`config.mk`:
```
export PLATFORM = ihp-sg13g2
export DESIGN_NAME = pc_fetch_ctrl
export DESIGN_NICKNAME = d
export VERILOG_FILES = /design/src/rtl/pc_fetch_ctrl_pkg.sv /design/src/rtl/pc_next_sel.sv /design/src/rtl/pc_fetch_ctrl.sv
export SDC_FILE = /design/constraint.sdc
export NUM_CORES = 1
export LEC_CHECK = 0
export BUFFER_PORTS_ARGS = -buffer_cell sg13g2_buf_4
export CAP_MARGIN = 10
export CORE_MARGIN = 22
export CORE_UTILIZATION = 50
export CTS_BUF_LIST = sg13g2_buf_4 sg13g2_buf_8
export CTS_CLUSTER_DIAMETER = 120
export DETAILED_ROUTE_END_ITERATION = 10
export GPL_ROUTABILITY_DRIVEN = 0
export HOLD_SLACK_MARGIN = 0.03
export PLACE_DENSITY = 0.79
export SLEW_MARGIN = 20
export SYNTH_ARGS = -nofsm -noshare
export SYNTH_HDL_FRONTEND = slang
export SYNTH_SLANG_ARGS = --single-unit
```
`constraint.sdc`:
```
create_clock -name clk -period 1.5 [get_ports clk]
set_input_delay 0 -clock clk [delete_from_list [all_inputs] [get_ports clk]]
set_output_delay 0 -clock clk [all_outputs]
set_load 0.01 [all_outputs]
```
`src/rtl/pc_fetch_ctrl_pkg.sv`:
```
// Shared definitions for the fetch controller: FSM state encoding, default reset PC and
// instruction width. The datapath width comes from the global `CPU_WIDTH define; a fallback
// of 32 is provided here so the slice builds stand-alone.
//
// Optional feature macro used by the slice: PC_MISALIGN_CHK_EN.

`ifndef CPU_WIDTH
`define CPU_WIDTH 32
`endif

package pc_fetch_ctrl_pkg;

   localparam int unsigned INST_WIDTH = 32;

   localparam logic [`CPU_WIDTH-1:0] DEFAULT_RST_PC = '0;

   typedef enum logic [1:0] {
      StIdle = 2'b00,
      StReq  = 2'b01,
      StExec = 2'b10,
      StHalt = 2'b11
   } fetch_state_e;

endpackage

```
`src/rtl/pc_next_sel.sv`:
```
// Combinational next-PC select for the fetch controller.
//
// Ports:
//   take      - taken redirect (branch & zero)
//   pc_add4   - sequential successor of the current pc
//   pc_shift  - branch target (pc + imm)
//   next_pc   - selected next pc; a redirect target always has bits [1:0] cleared
//   misalign  - taken redirect whose raw target is not word aligned

`ifndef CPU_WIDTH
`define CPU_WIDTH 32
`endif

module pc_next_sel (
   input  logic                  take,
   input  logic [`CPU_WIDTH-1:0] pc_add4,
   input  logic [`CPU_WIDTH-1:0] pc_shift,
   output logic [`CPU_WIDTH-1:0] next_pc,
   output logic                  misalign
);

   always_comb begin
      next_pc  = pc_add4;
      misalign = 1'b0;
      if (take) begin
         next_pc  = {pc_shift[`CPU_WIDTH-1:2], 2'b00};
         misalign = (pc_shift[1:0] != 2'b00);
      end
   end

endmodule

```
`src/rtl/pc_fetch_ctrl.sv`:
```
// Instruction fetch sequencer: owns the PC, issues one imem request per instruction over a
// req/ack handshake, holds the fetched instruction for decode while the core stalls, and
// applies the taken-branch redirect when the instruction retires.
//
// Optional feature macro: PC_MISALIGN_CHK_EN. When defined, a taken redirect to a target with
// non-zero low bits halts fetch and raises sticky misalign_err instead of retiring. When
// undefined the low target bits are dropped and misalign_err is tied low.
//
// Ports:
//   clk, rst            - clock (rising edge), synchronous active-high reset
//   branch, zero        - redirect condition, sampled only when retiring
//   pc_shift            - redirect target
//   stall               - blocks retirement of the held instruction
//   imem_ack/imem_rdata - imem handshake response and instruction word
//   imem_req/imem_addr  - imem fetch request and address (== pc)
//   pc, pc_add4         - current pc and its wrapping successor
//   inst, inst_vld      - held instruction and its valid flag
//   ret_cnt             - retired-instruction counter (wraps)
//   misalign_err        - sticky misaligned-target error

`ifndef CPU_WIDTH
`define CPU_WIDTH 32
`endif

module pc_fetch_ctrl
   import pc_fetch_ctrl_pkg::*;
#(
   parameter logic [`CPU_WIDTH-1:0] RST_PC = DEFAULT_RST_PC
) (
   input  logic                  clk,
   input  logic                  rst,
   input  logic                  branch,
   input  logic                  zero,
   input  logic [`CPU_WIDTH-1:0] pc_shift,
   input  logic                  stall,
   input  logic                  imem_ack,
   input  logic [INST_WIDTH-1:0] imem_rdata,
   output logic                  imem_req,
   output logic [`CPU_WIDTH-1:0] imem_addr,
   output logic [`CPU_WIDTH-1:0] pc,
   output logic [`CPU_WIDTH-1:0] pc_add4,
   output logic [INST_WIDTH-1:0] inst,
   output logic                  inst_vld,
   output logic [31:0]           ret_cnt,
   output logic                  misalign_err
);

   localparam int unsigned W = `CPU_WIDTH;

   fetch_state_e          state_q, state_d;
   logic [W-1:0]          pc_q, pc_d;
   logic [INST_WIDTH-1:0] inst_q, inst_d;
   logic                  inst_vld_q, inst_vld_d;
   logic [31:0]           ret_cnt_q, ret_cnt_d;
   logic [W-1:0]          next_pc;
   logic                  misalign;

   assign pc_add4 = pc_q + W'(4);

   pc_next_sel u_pc_next_sel (
      .take     (branch & zero),
      .pc_add4  (pc_add4),
      .pc_shift (pc_shift),
      .next_pc  (next_pc),
      .misalign (misalign)
   );

`ifdef PC_MISALIGN_CHK_EN
   logic misalign_err_q, misalign_err_d;
   assign misalign_err = misalign_err_q;
`else
   logic unused_misalign;
   assign unused_misalign = misalign;
   assign misalign_err    = 1'b0;
`endif

   always_comb begin
      state_d    = state_q;
      pc_d       = pc_q;
      inst_d     = inst_q;
      inst_vld_d = inst_vld_q;
      ret_cnt_d  = ret_cnt_q;
      imem_req   = 1'b0;
`ifdef PC_MISALIGN_CHK_EN
      misalign_err_d = misalign_err_q;
`endif
      unique case (state_q)
         StIdle: state_d = StReq;
         StReq: begin
            imem_req = 1'b1;
            if (imem_ack) begin
               inst_d     = imem_rdata;
               inst_vld_d = 1'b1;
               state_d    = StExec;
            end
         end
         StExec: begin
            if (!stall) begin
`ifdef PC_MISALIGN_CHK_EN
               if (misalign) begin
                  // Faulting redirect never retires: pc and ret_cnt keep their values.
                  misalign_err_d = 1'b1;
                  inst_vld_d     = 1'b0;
                  state_d        = StHalt;
               end else
`endif
               begin
                  ret_cnt_d  = ret_cnt_q + 32'd1;
                  pc_d       = next_pc;
                  inst_vld_d = 1'b0;
                  state_d    = StReq;
               end
            end
         end
`ifdef PC_MISALIGN_CHK_EN
         StHalt: state_d = StHalt;
`endif
         default: state_d = StIdle;
      endcase
   end

   always_ff @(posedge clk) begin
      if (rst) begin
         state_q    <= StIdle;
         pc_q       <= RST_PC;
         inst_q     <= '0;
         inst_vld_q <= 1'b0;
         ret_cnt_q  <= '0;
`ifdef PC_MISALIGN_CHK_EN
         misalign_err_q <= 1'b0;
`endif
      end else begin
         state_q    <= state_d;
         pc_q       <= pc_d;
         inst_q     <= inst_d;
         inst_vld_q <= inst_vld_d;
         ret_cnt_q  <= ret_cnt_d;
`ifdef PC_MISALIGN_CHK_EN
         misalign_err_q <= misalign_err_d;
`endif
      end
   end

   assign pc        = pc_q;
   assign imem_addr = pc_q;
   assign inst      = inst_q;
   assign inst_vld  = inst_vld_q;
   assign ret_cnt   = ret_cnt_q;

endmodule

```
**Yosys cells after proc, flatten, opt, wreduce, memory -nomap -nowiden**

Cells that the tools add are included.
Widths: inputs -> output; s select.

- Register bits after elaboration: 99
- Output and inout bits: 163
- Bits of input ports: 70
- Logic and storage cells: 27

- Multiplexer cells: 8
- Reductions and logical operators: 6
- Bitwise gates (word level): 2
- Equal/unequal tests: 4
- Add/subtract/negate cells: 2

Operators by type and width:

| operator | count |
|---|---|
| $add 32x1->32 const B | 1 |
| $add 32x3->32 const B | 1 |
| $mux 32 | 1 |
| $pmux 2 s3 | 1 |
| $reduce_and 2->1 | 3 |
| $mux 2 | 2 |
| $ne 2x2->1 const B | 2 |
| $mux 1 | 3 |
| $reduce_and 3->1 | 1 |
| $eq 2x1->1 const B | 1 |
| $eq 2x2->1 const B | 1 |
| $logic_not 2->1 | 1 |
| $pmux 1 s2 | 1 |
| $reduce_bool 2->1 | 1 |
| $and 1x1->1 | 1 |
| $not 1->1 | 1 |

**Longest topological paths before layout**

Gate-level depths: netlist of the first run.

- Depth after elaboration: 3
- Gate-level depth with buffers: 9

**Modules after synthesis**

A second synthesis of the first run with hierarchy kept.

- Cells, all modules: 625
- Area total of the unflattened synthesis: 10011.9 um^2

Modules (own cells, without submodules):

| module | times used | area each (um^2) | seq. area each (um^2) | cells each |
|---|---|---|---|---|
| pc_fetch_ctrl | 1 | 9248.0 | 4849.9 | 587 |
| pc_next_sel | 1 | 763.9 | 0.0 | 38 |

**Worst setup path after synthesis of the first run**

Ideal clock, no wire load.

- Kind: register -> register
- Start: register pc_q[10], in the netlist imem_addr[10]
- End: register pc_q[16], in the netlist imem_addr[16]
- Clock period less this slack: 1.298 ns
- Cell stages (with the launch flop): 9
- Path slack: 0.202 ns
- Data arrival time: 1.175 ns
- Data required time: 1.377 ns
- Setup time: 0.123 ns
- Cell sequence: dfrbpq_1 > buf_2 > and4_1 > and3_1 > buf_2 > buf_4 > nand4_1 > a21o_1 > a21oi_1

- Word-level cells in the longest chain between the ends: 2

RTL lines:

| what | line | source |
|---|---|---|
| start, declared | pc_fetch_ctrl.sv:51 | `logic [W-1:0] pc_q, pc_d;` |
| start signal, assigned | pc_fetch_ctrl.sv:134 | `pc_q <= pc_d;` |
| $add 32x3->32 | pc_fetch_ctrl.sv:58 | `assign pc_add4 = pc_q + W'(4);` |
| $mux 32 | pc_next_sel.sv:25 | `if (take) begin` |

Every way passes these cells.
A chain may end at the register's enable or synchronous reset.

**Final worst setup path of the first run**

- Start: register pc_q[23], in the netlist imem_addr[23]
- End: output port pc_add4[30]

- Word-level cells in the longest chain between the ends: 1

RTL lines:

| what | line | source |
|---|---|---|
| $add 32x3->32 | pc_fetch_ctrl.sv:58 |  |
| end, declared | pc_fetch_ctrl.sv:41 | `` output logic [`CPU_WIDTH-1:0] pc_add4, `` |

Every way passes these cells.

==> flow_metrics.env, run 1 <==
export IMPL_drive_gt1_share_pct=24.1
export IMPL_p_int_mw=4.70
export IMPL_setup_tns_ns=0
export IMPL_critPathRequiredTime_ns=1.50
export IMPL_dp_hpwl_um=23200
export IMPL_cp_arrival_ns=1.47
export IMPL_timing_final_crit_period_ns=1.47
export IMPL_slowest_delay_ns=0.29
export IMPL_dr_pass1_iters=4
export IMPL_swShare_pct=16.9
export IMPL_reg2reg_depth=6
export IMPL_grtUsageTotal_pct=10.7
export IMPL_maxCapViolCount=0
export IMPL_hold_viol_final=0
export IMPL_grt_pass1_vias=6071
export IMPL_ys_seq_area_share_pct=45.2
export IMPL_synth_top_cell_area_share_pct=45.2
export IMPL_utilization_pct=76.4
export IMPL_grt_pass1_wl_um=43900
export IMPL_clkTransAtPathRegs_ns=0.04
export IMPL_design_core_area_um2=20800
export IMPL_syn_instance_count=704
export IMPL_drtIter0Drc=477
export IMPL_slew_violations=0
export IMPL_failed_checks="max-fanout violations"
export IMPL_peakVddDrop_mv=6.71
export IMPL_area_growth_pct=50.9
export IMPL_row_count=38
export IMPL_ys_types=34
export IMPL_combPwrFrac_pct=9.1
export IMPL_yosysTopAreaCell="dfrbpq_1"
export IMPL_crit_path_max_fanout=5
export IMPL_status="finished, violations left"
export IMPL_rsz0062_at_grt="true"
export IMPL_max_freq_mhz=680
export IMPL_seq_power_share_pct=63.5
export IMPL_tapCellCount=0
export IMPL_dieArea_um2=35700
export IMPL_cp_common_cell="nand4_1"
export IMPL_synthFlopType="dfrbpq_1"
export IMPL_cts_tree="built"
export IMPL_avgSynthCellArea_um2=14.9
export IMPL_endpoint_kind="output port"
export IMPL_crit_chain="nand4_1, buf_2, nor4_2, nand4_1, xnor2_1, buf_4"
export IMPL_root_buffer="buf_8"
export IMPL_stdcell_area_um2=15900
export IMPL_initial_core_util_pct=50.7
export IMPL_numCtsBuffers=17
export IMPL_clockPowerShare_pct=27.3
export IMPL_synth_common_cells="dfrbpq_1 (97), nand2_1 (92), buf_1 (77)"
export IMPL_p_leak_nw=433
export IMPL_min_period_over_period_pct=98.1
export IMPL_synth_area_um2=10500
export IMPL_insertion_delay_ns=0.23
export IMPL_place_area_um2=14400
export IMPL_vias=6345
export IMPL_nets=1185
export IMPL_die_h_um=189
export IMPL_startpoint_type="flop"
export IMPL_totalWireLength_um=29400
export IMPL_cts_path_max_buffers=2
export IMPL_synth_most_common_cell="dfrbpq_1"
export IMPL_drv_fanout=1
export IMPL_tightest_slew_ns=0.304
export IMPL_ys_warn_count=1
export IMPL_grt_max_degree=17
export IMPL_setup_viol=0
export IMPL_synth_area_leaders="dfrbpq_1 (45%), nand2_1 (6.4%), a21oi_1 (5.7%)"
export IMPL_antenna_left=0
export IMPL_diodes=0
export IMPL_worstSetupPathType="reg2out"
export IMPL_numPortBuffers=223
export IMPL_switching_power_uw=954
export IMPL_whs_path_depth=4
export IMPL_viasPerCell=5.63
export IMPL_synth_seq_cells=97
export IMPL_cts_max_level=4
export IMPL_power_mw=5.65
export IMPL_crit_slowest_cell="nand4_1"
export IMPL_antenna_found_initial=0
export IMPL_cts_sinks=97
export IMPL_drc=0
export IMPL_finalClockSkew_ns=0.00602
export IMPL_grt_ovfl_total=0
export IMPL_hold_class="in2reg"
export IMPL_powerDensity_nw_per_um2=357
export IMPL_die_w_um=189
export IMPL_routedWlPerCell_um=26.1
export IMPL_slew_headroom_pct=87.9
export IMPL_io_pins=233
power groups by stage:
stage / registers [mW] / clock network (mW) / logic [mW]
6_report: 3.59 / 1.55 / 0.517
5_1_grt: 3.59 / 1.67 / 0.560
4_1_cts: 3.59 / 1.58 / 0.507
3_5_place_dp: 3.63 / 0 / 0.432
3_3_place_gp: 3.63 / 0 / 0.423
2_1_floorplan: 3.63 / 0 / 0.176
placed cells by master (no fill, tap or decap), types with 7 or more instances in the layout:
cell type | netlist | routed
or3_1 | 10 | 10
nand4_1 | 31 | 31
dlygate4sd3_1 | 0 | 43
buf_8 | 2 | 17
dfrbpq_1 | 97 | 91
nand2b_1 | 13 | 13
buf_4 | 6 | 231
nor3_1 | 18 | 17
a21oi_1 | 66 | 66
xor2_1 | 15 | 15
o21ai_1 | 42 | 42
a21o_1 | 11 | 11
nor4_1 | 13 | 11
a221oi_1 | 8 | 8
nor2_1 | 47 | 45
nand3_1 | 33 | 33
and2_1 | 15 | 15
inv_1 | 16 | 31
buf_1 | 77 | 110
tiehi | 1 | 97
nand2_1 | 92 | 91
tielo | 1 | 7
xnor2_1 | 37 | 37
routing by layer:
metal / share of wire (%) / GRT usage, % / wire length, um / vias to the layer above
Metal5: 0 / 0 / 0 / -
Metal4: 4.8 / 0 / 1410 / 0
Metal2: 56 / 29.6 / 16300 / 2903
Metal3: 40 / 14.9 / 11700 / 258
Metal1: - / - / - / 3184
registers in the layout, summed over array words and instances (netlist names):
signal     cells
inst          32
inst_vld       1
state_q        2
imem_addr     30
ret_cnt       32
cells by family (layout without fill, tap and decap cells):
family / Yosys count / count (layout) / synth area share (%)
other: 2 / 104 / 0.138
AO/OA/AOI/OAI: 134 / 134 / 12.5
XOR/XNOR: 52 / 52 / 7.18
flip-flops: 97 / 97 / 45.2
buffers and inverters: 116 / 438 / 8.77
multiplexers: 4 / 4 / 0.690
AND/OR/NAND/NOR: 299 / 299 / 25.5
layout make-up:
cell class | count | area (um2)
inverters | 16 | 87.1
tie cells | 104 | 755
fillers | 914 | 4890
clock buffers | 17 | 401
repair buffers | 390 | 4910
multi-input cells | 489 | 4860
flip-flops and latches | 97 | 4760
clock inverters | 15 | 81.6
stage by stage:
stage	std cells	setup slack, ns	hold slack [ns]
after floorplan	806	0.202	0.106
after global placement	1024	0.152	0.171
after detailed placement	1024	0.104	0.175
after CTS	1104	-0.0133	0.0454
after global routing	1128	-0.0423	0.0503
final	1128	0.0287	0.0595
worst paths after layout:
| kind | startpoint | to | slack, ns |
|---|---|---|---|
| hold / removal | pc_shift[9] | imem_addr[9]$_SDFFE_PP0P_ | 0.06 |
| setup / recovery | imem_addr[23]$_SDFFE_PP0P_ | pc_add4[30] | 0.03 |
| setup reg to reg | ret_cnt[0]$_SDFFE_PP0P_ | ret_cnt[18]$_SDFFE_PP0P_ | 0.09 |
| hold reg to reg | inst[8]$_SDFFE_PP0P_ | inst[8]$_SDFFE_PP0P_ | 0.30 |
worst max-delay path, delay by kind of cell, from the launching register on:
| kind | cells | cell delay (ns) |
|---|---|---|
| buf+inv | 2 | 0.26 |
| simple gates | 3 | 0.62 |
| xor+xnor | 1 | 0.14 |
| flops | 1 | 0.21 |
what timing repair did:
item	CTS	global route
setup buffers	5	24
gates cloned	0	0
endpoints found under the hold margin	43	0
resized for setup	1	19
setup endpoints to repair	5	19
hold buffers	43	0
pin swaps	2	11
No activity file was read; power rests on OpenSTA's default activity.
==> run 2: changes to the inputs <==
Settings changed: CORE_UTILIZATION 50 to 47, PLACE_DENSITY 0.79 to 0.78.
Clock period 1.5 ns to 1.3 ns, I/O delays scaled along.
==> flow_metrics.env, run 2 (synthesis results as in run 1) <==
export IMPL_antenna_found_initial=0
export IMPL_setup_viol=22
export IMPL_max_freq_mhz=712
export IMPL_grt_pass1_vias=6522
export IMPL_dr_pass1_iters=4
export IMPL_wl_metal3_um=12200
export IMPL_nets=1246
export IMPL_p_int_mw=5.43
export IMPL_swShare_pct=16.7
export IMPL_root_buffer="buf_8"
export IMPL_tightest_slew_ns=0.321
export IMPL_peakVddDrop_mv=6.87
export IMPL_wl_metal4_um=1560
export IMPL_cts_max_level=4
export IMPL_dp_hpwl_um=23000
export IMPL_routedWlPerCell_um=25.9
export IMPL_maxCapViolCount=0
export IMPL_p_leak_nw=471
export IMPL_design_core_area_um2=22000
export IMPL_final_cell_mix="buf_4 (225), buf_1 (142), tiehi (97)"
export IMPL_timing_final_crit_period_ns=1.40
export IMPL_powerDensity_nw_per_um2=394
export IMPL_grt_ovfl_total=0
export IMPL_fin_hold_ws_ns=0.0390
export IMPL_metal2_length_um=17100
export IMPL_row_count=39
export IMPL_cp_arrival_ns=1.52
export IMPL_status="finished, violations left"
export IMPL_failed_checks="max-fanout violations, negative setup slack"
export IMPL_antenna_left=0
export IMPL_combPwrFrac_pct=9.3
export IMPL_rsz0062_at_grt="true"
export IMPL_cts_sinks=97
export IMPL_place_inst=1060
export IMPL_numPortBuffers=223
export IMPL_drtIter0Drc=433
export IMPL_place_area_um2=14600
export IMPL_drive_gt1_share_pct=27.0
export IMPL_layout_cells_most_common="buf_4"
export IMPL_cts_tree="built"
export IMPL_vias=6474
export IMPL_tapCellCount=0
export IMPL_clockPowerShare_pct=27.1
export IMPL_cts_path_max_buffers=2
export IMPL_drc=0
export IMPL_critPathRequiredTime_ns=1.42
export IMPL_insertion_delay_ns=0.23
export IMPL_crit_path_max_fanout=5
export IMPL_slew_headroom_pct=87.2
export IMPL_grt_max_degree=17
export IMPL_grtUsageTotal_pct=10.7
export IMPL_totalWireLength_um=30800
export IMPL_initial_core_util_pct=47.8
export IMPL_viasPerCell=5.44
export IMPL_startpoint_type="flop"
export IMPL_hold_viol_final=0
export IMPL_switching_power_mw=1.09
export IMPL_dieArea_um2=37500
export IMPL_clkTransAtPathRegs_ns=0.03
export IMPL_slew_violations=0
export IMPL_seq_power_share_pct=63.6
export IMPL_worstSetupPathType="reg2reg"
export IMPL_diodes=0
export IMPL_layout_setup_ws_ns=-0.104
export IMPL_die_h_um=194
export IMPL_endpoint_kind="flop"
export IMPL_power_mw=6.52
export IMPL_stdcell_area_um2=16600
export IMPL_instances_no_fill=1189
export IMPL_drv_fanout=1
export IMPL_min_period_over_period_pct=108
export IMPL_finalClockSkew_ns=0.00429
export IMPL_area_growth_pct=57.5
export IMPL_setup_tns_ns=-1.09
export IMPL_die_w_um=194
export IMPL_grt_pass1_wl_um=45100
export IMPL_fill_cells=1016
export IMPL_io_pins=233
export IMPL_hold_class="in2reg"
export IMPL_numCtsBuffers=17
[run 2: cell count changes in the layout (fill, tap and decap cells not counted), sizes merged]
cell / previous run / this run
buf: 364 / 425
[run 2: final timing paths]
kind / from / endpoint / slack (ns) / cells after the start
min reg2reg: inst[22]$_SDFFE_PP0P_ / inst[22]$_SDFFE_PP0P_ / 0.30 / 2
max: imem_addr[14]$_SDFFE_PP0P_ / imem_addr[22]$_SDFFE_PP0P_ / -0.10 / 7
max reg2reg: imem_addr[14]$_SDFFE_PP0P_ / imem_addr[22]$_SDFFE_PP0P_ / -0.10 / 7
min: pc_shift[25] / imem_addr[25]$_SDFFE_PP0P_ / 0.04 / 3
[run 2: stage by stage]
stage | utilization, % | setup slack [ns]
final | 75.2 | -0.104
after global routing | 75.2 | -0.212
after CTS | 73.5 | -0.0828
after detailed placement | 66.6 | 0.0168
after global placement | 66.6 | 0.0300
after floorplan | - | 0.00197
[run 2: what timing repair did]
action / in CTS / in global routing
endpoints found under the setup margin: 17 / 71
pin swaps: 22 / 34
setup buffers: 41 / 22
hold endpoints to repair: 43 / 0
gates resized for setup: 15 / 57
hold buffers: 43 / 0
[run 2: layer usage]
layer   GRT usage (%)  vias to the layer above  part of all wire, %
Metal1              -                     3310                    -
Metal2           28.6                     2925                   55
Metal3           15.1                      239                   40
Metal4          0.631                        0                  5.0
Metal5              0                        -                    0
[run 2: power groups by stage]
stage          clock (mW)  combinational (mW)  sequential [mW]
5_1_grt              1.92               0.660             4.15
6_report             1.77               0.609             4.15
2_1_floorplan           0               0.203             4.19
3_3_place_gp            0               0.500             4.18
3_5_place_dp            0               0.506             4.18
4_1_cts              1.81               0.593             4.14
[run 2: area by class of cell]
| class | count | area (um2) | share of cell area [%] |
|---|---|---|---|
| clock buffer | 17 | 401 | 2.42 |
| clock inverter | 15 | 81.6 | 0.493 |
| inverter | 16 | 87.1 | 0.526 |
| multi-input combinational | 489 | 4950 | 29.9 |
| sequential | 97 | 4770 | 28.8 |
| tie | 104 | 755 | 4.56 |
| timing repair buffer | 451 | 5520 | 33.3 |
[run 2: worst max-delay path: stages, from the launching register on]
cell	delay [ns]
dfrbpq_2	0.19
nand4_1	0.11
buf_2	0.12
buf_1	0.07
nor4_1	0.29
nand4_1	0.20
a221oi_1	0.19
a21o_1	0.11
==> run 3: changes to the inputs <==
--- a/config.mk
+++ b/config.mk
@@ -7,4 +7,3 @@
 export LEC_CHECK = 0
-export BUFFER_PORTS_ARGS = -buffer_cell sg13g2_buf_4
-export CAP_MARGIN = 10
+export BUFFER_PORTS_ARGS = -buffer_cell sg13g2_buf_2
 export CORE_MARGIN = 22
==> constraint.sdc (replaced) <==
create_clock -name clk -period 1.3 [get_ports clk]
set_input_delay 0.26 -clock clk [delete_from_list [all_inputs] [get_ports clk]]
set_output_delay 0.26 -clock clk [all_outputs]
set_load 0.01 [all_outputs]
==> flow_metrics.env, run 3 (synthesis results as in run 1) <==
export IMPL_status="finished, violations left"
export IMPL_failed_checks="max-fanout violations, negative setup slack"
export IMPL_vias=6293
export IMPL_crit_chain="nand4_1, nor4_2, nand3_1, buf_2, xnor2_1, buf_2"
export IMPL_finalClockSkew_ns=0.00368
export IMPL_max_freq_mhz=611
export IMPL_hold_end="inst[30]$_SDFFE_PP0P_"
export IMPL_antenna_left=0
export IMPL_setup_viol=32
export IMPL_drtIter0Drc=420
export IMPL_seq_power_share_pct=65.1
export IMPL_grt_pass1_vias=6259
export IMPL_powerDensity_nw_per_um2=424
export IMPL_final_cell_mix="buf_2 (259), buf_1 (153), tiehi (97)"
export IMPL_die_h_um=194
export IMPL_area_growth_pct=42.9
export IMPL_whs_path_depth=3
export IMPL_switching_power_mw=1.07
export IMPL_tapCellCount=0
export IMPL_crit_slowest_cell="nor4_2"
export IMPL_initial_core_util_pct=47.8
export IMPL_grt_ovfl_total=0
export IMPL_dp_hpwl_um=23000
export IMPL_setup_tns_ns=-5.99
export IMPL_reg2reg_depth=12
export IMPL_numPortBuffers=223
export IMPL_cts_sinks=97
export IMPL_hold_class="in2reg"
export IMPL_slew_headroom_pct=88.7
export IMPL_diodes=0
export IMPL_combPwrFrac_pct=7.1
export IMPL_layout_setup_ws_ns=-0.336
export IMPL_min_period_over_period_pct=126
export IMPL_slew_violations=0
export IMPL_cts_path_max_buffers=2
export IMPL_cp_num_cells=6
export IMPL_root_buffer="buf_8"
export IMPL_cp_common_cell="buf_2"
export IMPL_io_pins=233
export IMPL_worstSetupPathType="reg2out"
export IMPL_insertion_delay_ns=0.24
export IMPL_hold_viol_final=0
export IMPL_numCtsBuffers=17
export IMPL_clkTransAtPathRegs_ns=0.04
export IMPL_layout_cells_most_common="buf_2"
export IMPL_viasPerCell=5.36
export IMPL_row_count=39
export IMPL_tightest_slew_ns=0.283
export IMPL_reg2reg_to="imem_addr[26]$_SDFFE_PP0P_"
export IMPL_instances_no_fill=1173
export IMPL_power_mw=6.36
export IMPL_grtUsageTotal_pct=9.94
export IMPL_design_core_area_um2=22000
export IMPL_timing_rr_start="imem_addr[23]$_SDFFE_PP0P_"
export IMPL_cts_tree="built"
export IMPL_totalWireLength_um=29100
export IMPL_routedWlPerCell_um=24.8
export IMPL_crit_path_max_fanout=4
export IMPL_cp_arrival_ns=1.38
export IMPL_crit_buf_inv=2
export IMPL_critPathRequiredTime_ns=1.04
export IMPL_rsz0062_at_grt="true"
export IMPL_slowest_delay_ns=0.23
export IMPL_p_int_mw=5.29
export IMPL_hp_start="imem_rdata[30]"
export IMPL_timing_final_crit_period_ns=1.64
export IMPL_grt_max_degree=17
export IMPL_p_leak_nw=522
export IMPL_grt_pass1_wl_um=41900
export IMPL_maxCapViolCount=0
export IMPL_dr_pass1_iters=4
export IMPL_drive_gt1_share_pct=28.8
export IMPL_endpoint_kind="output port"
export IMPL_drv_fanout=1
export IMPL_swShare_pct=16.8
export IMPL_peakVddDrop_mv=6.55
export IMPL_r2r_slack_ns=-0.21
export IMPL_antenna_found_initial=0
export IMPL_die_w_um=194
export IMPL_nets=1230
export IMPL_clockPowerShare_pct=27.8
export IMPL_cts_max_level=4
export IMPL_crit_family="simple AND/OR/NAND/NOR gates"
export IMPL_drc=0
export IMPL_place_inst=1099
export IMPL_startpoint_type="flop"
export IMPL_dieArea_um2=37500
run 3: per-stage QoR:
stage	utilization, %	hold slack, ns	setup WS [ns]	area (um2)
2_1_floorplan	-	0.303	-0.0913	11400
3_3_place_gp	62.8	0.281	-0.0510	13800
3_5_place_dp	62.8	0.287	-0.0582	13800
4_1_cts	66.7	0.174	-0.341	14700
5_1_grt	68.2	0.152	-0.466	15000
6_report	68.2	0.190	-0.336	15000
run 3: worst max-delay path by stage:
| stage | startpoint | end | slack, ns |
|---|---|---|---|
| global route | imem_addr[28]$_SDFFE_PP0P_ | pc_add4[31] | -0.47 |
| finish | imem_addr[17]$_SDFFE_PP0P_ | pc_add4[29] | -0.34 |
| floorplan | imem_addr[14]$_SDFFE_PP0P_ | pc_add4[31] | -0.09 |
| CTS | imem_addr[18]$_SDFFE_PP0P_ | pc_add4[30] | -0.34 |
| global placement | imem_addr[28]$_SDFFE_PP0P_ | pc_add4[30] | -0.05 |
| detailed placement | imem_addr[17]$_SDFFE_PP0P_ | pc_add4[30] | -0.06 |
run 3: routing by layer:
layer,vias up,track usage [%],wire (um)
Metal5,-,0,27
Metal4,6,0.291,1160
Metal3,208,14.8,11900
Metal2,2801,26.1,16100
Metal1,3278,-,-
run 3: tightest hold or removal path, cell delays in order:
cell and delay, ns:
buf_2 0.06, nand2_1 0.03, a21oi_1 0.05
run 3: what timing repair did:
action                     4_1_cts  5_1_grt
setup buffers                   29       32
gates cloned                     0        0
pin swaps                       28       38
setup endpoints to repair       40       61
hold buffers                     0        0
gates resized for setup         37       51
run 3: area by class of cell:
cell class,count,area [um2]
inverter,16,87.1
multi-input combinational,489,4960
sequential,97,4770
tie,104,755
clock inverter,15,81.6
fill,1123,6990
timing repair buffer,435,3960
clock buffer,17,401
run 3: power by group through the flow:
stage               Combinational, mW  Clock, mW  Sequential [mW]
floorplan                       0.205          0             4.20
global placement                0.435          0             4.18
detailed placement              0.440          0             4.18
CTS                             0.443       1.82             4.14
global route                    0.499       1.94             4.14
finish                          0.451       1.77             4.14
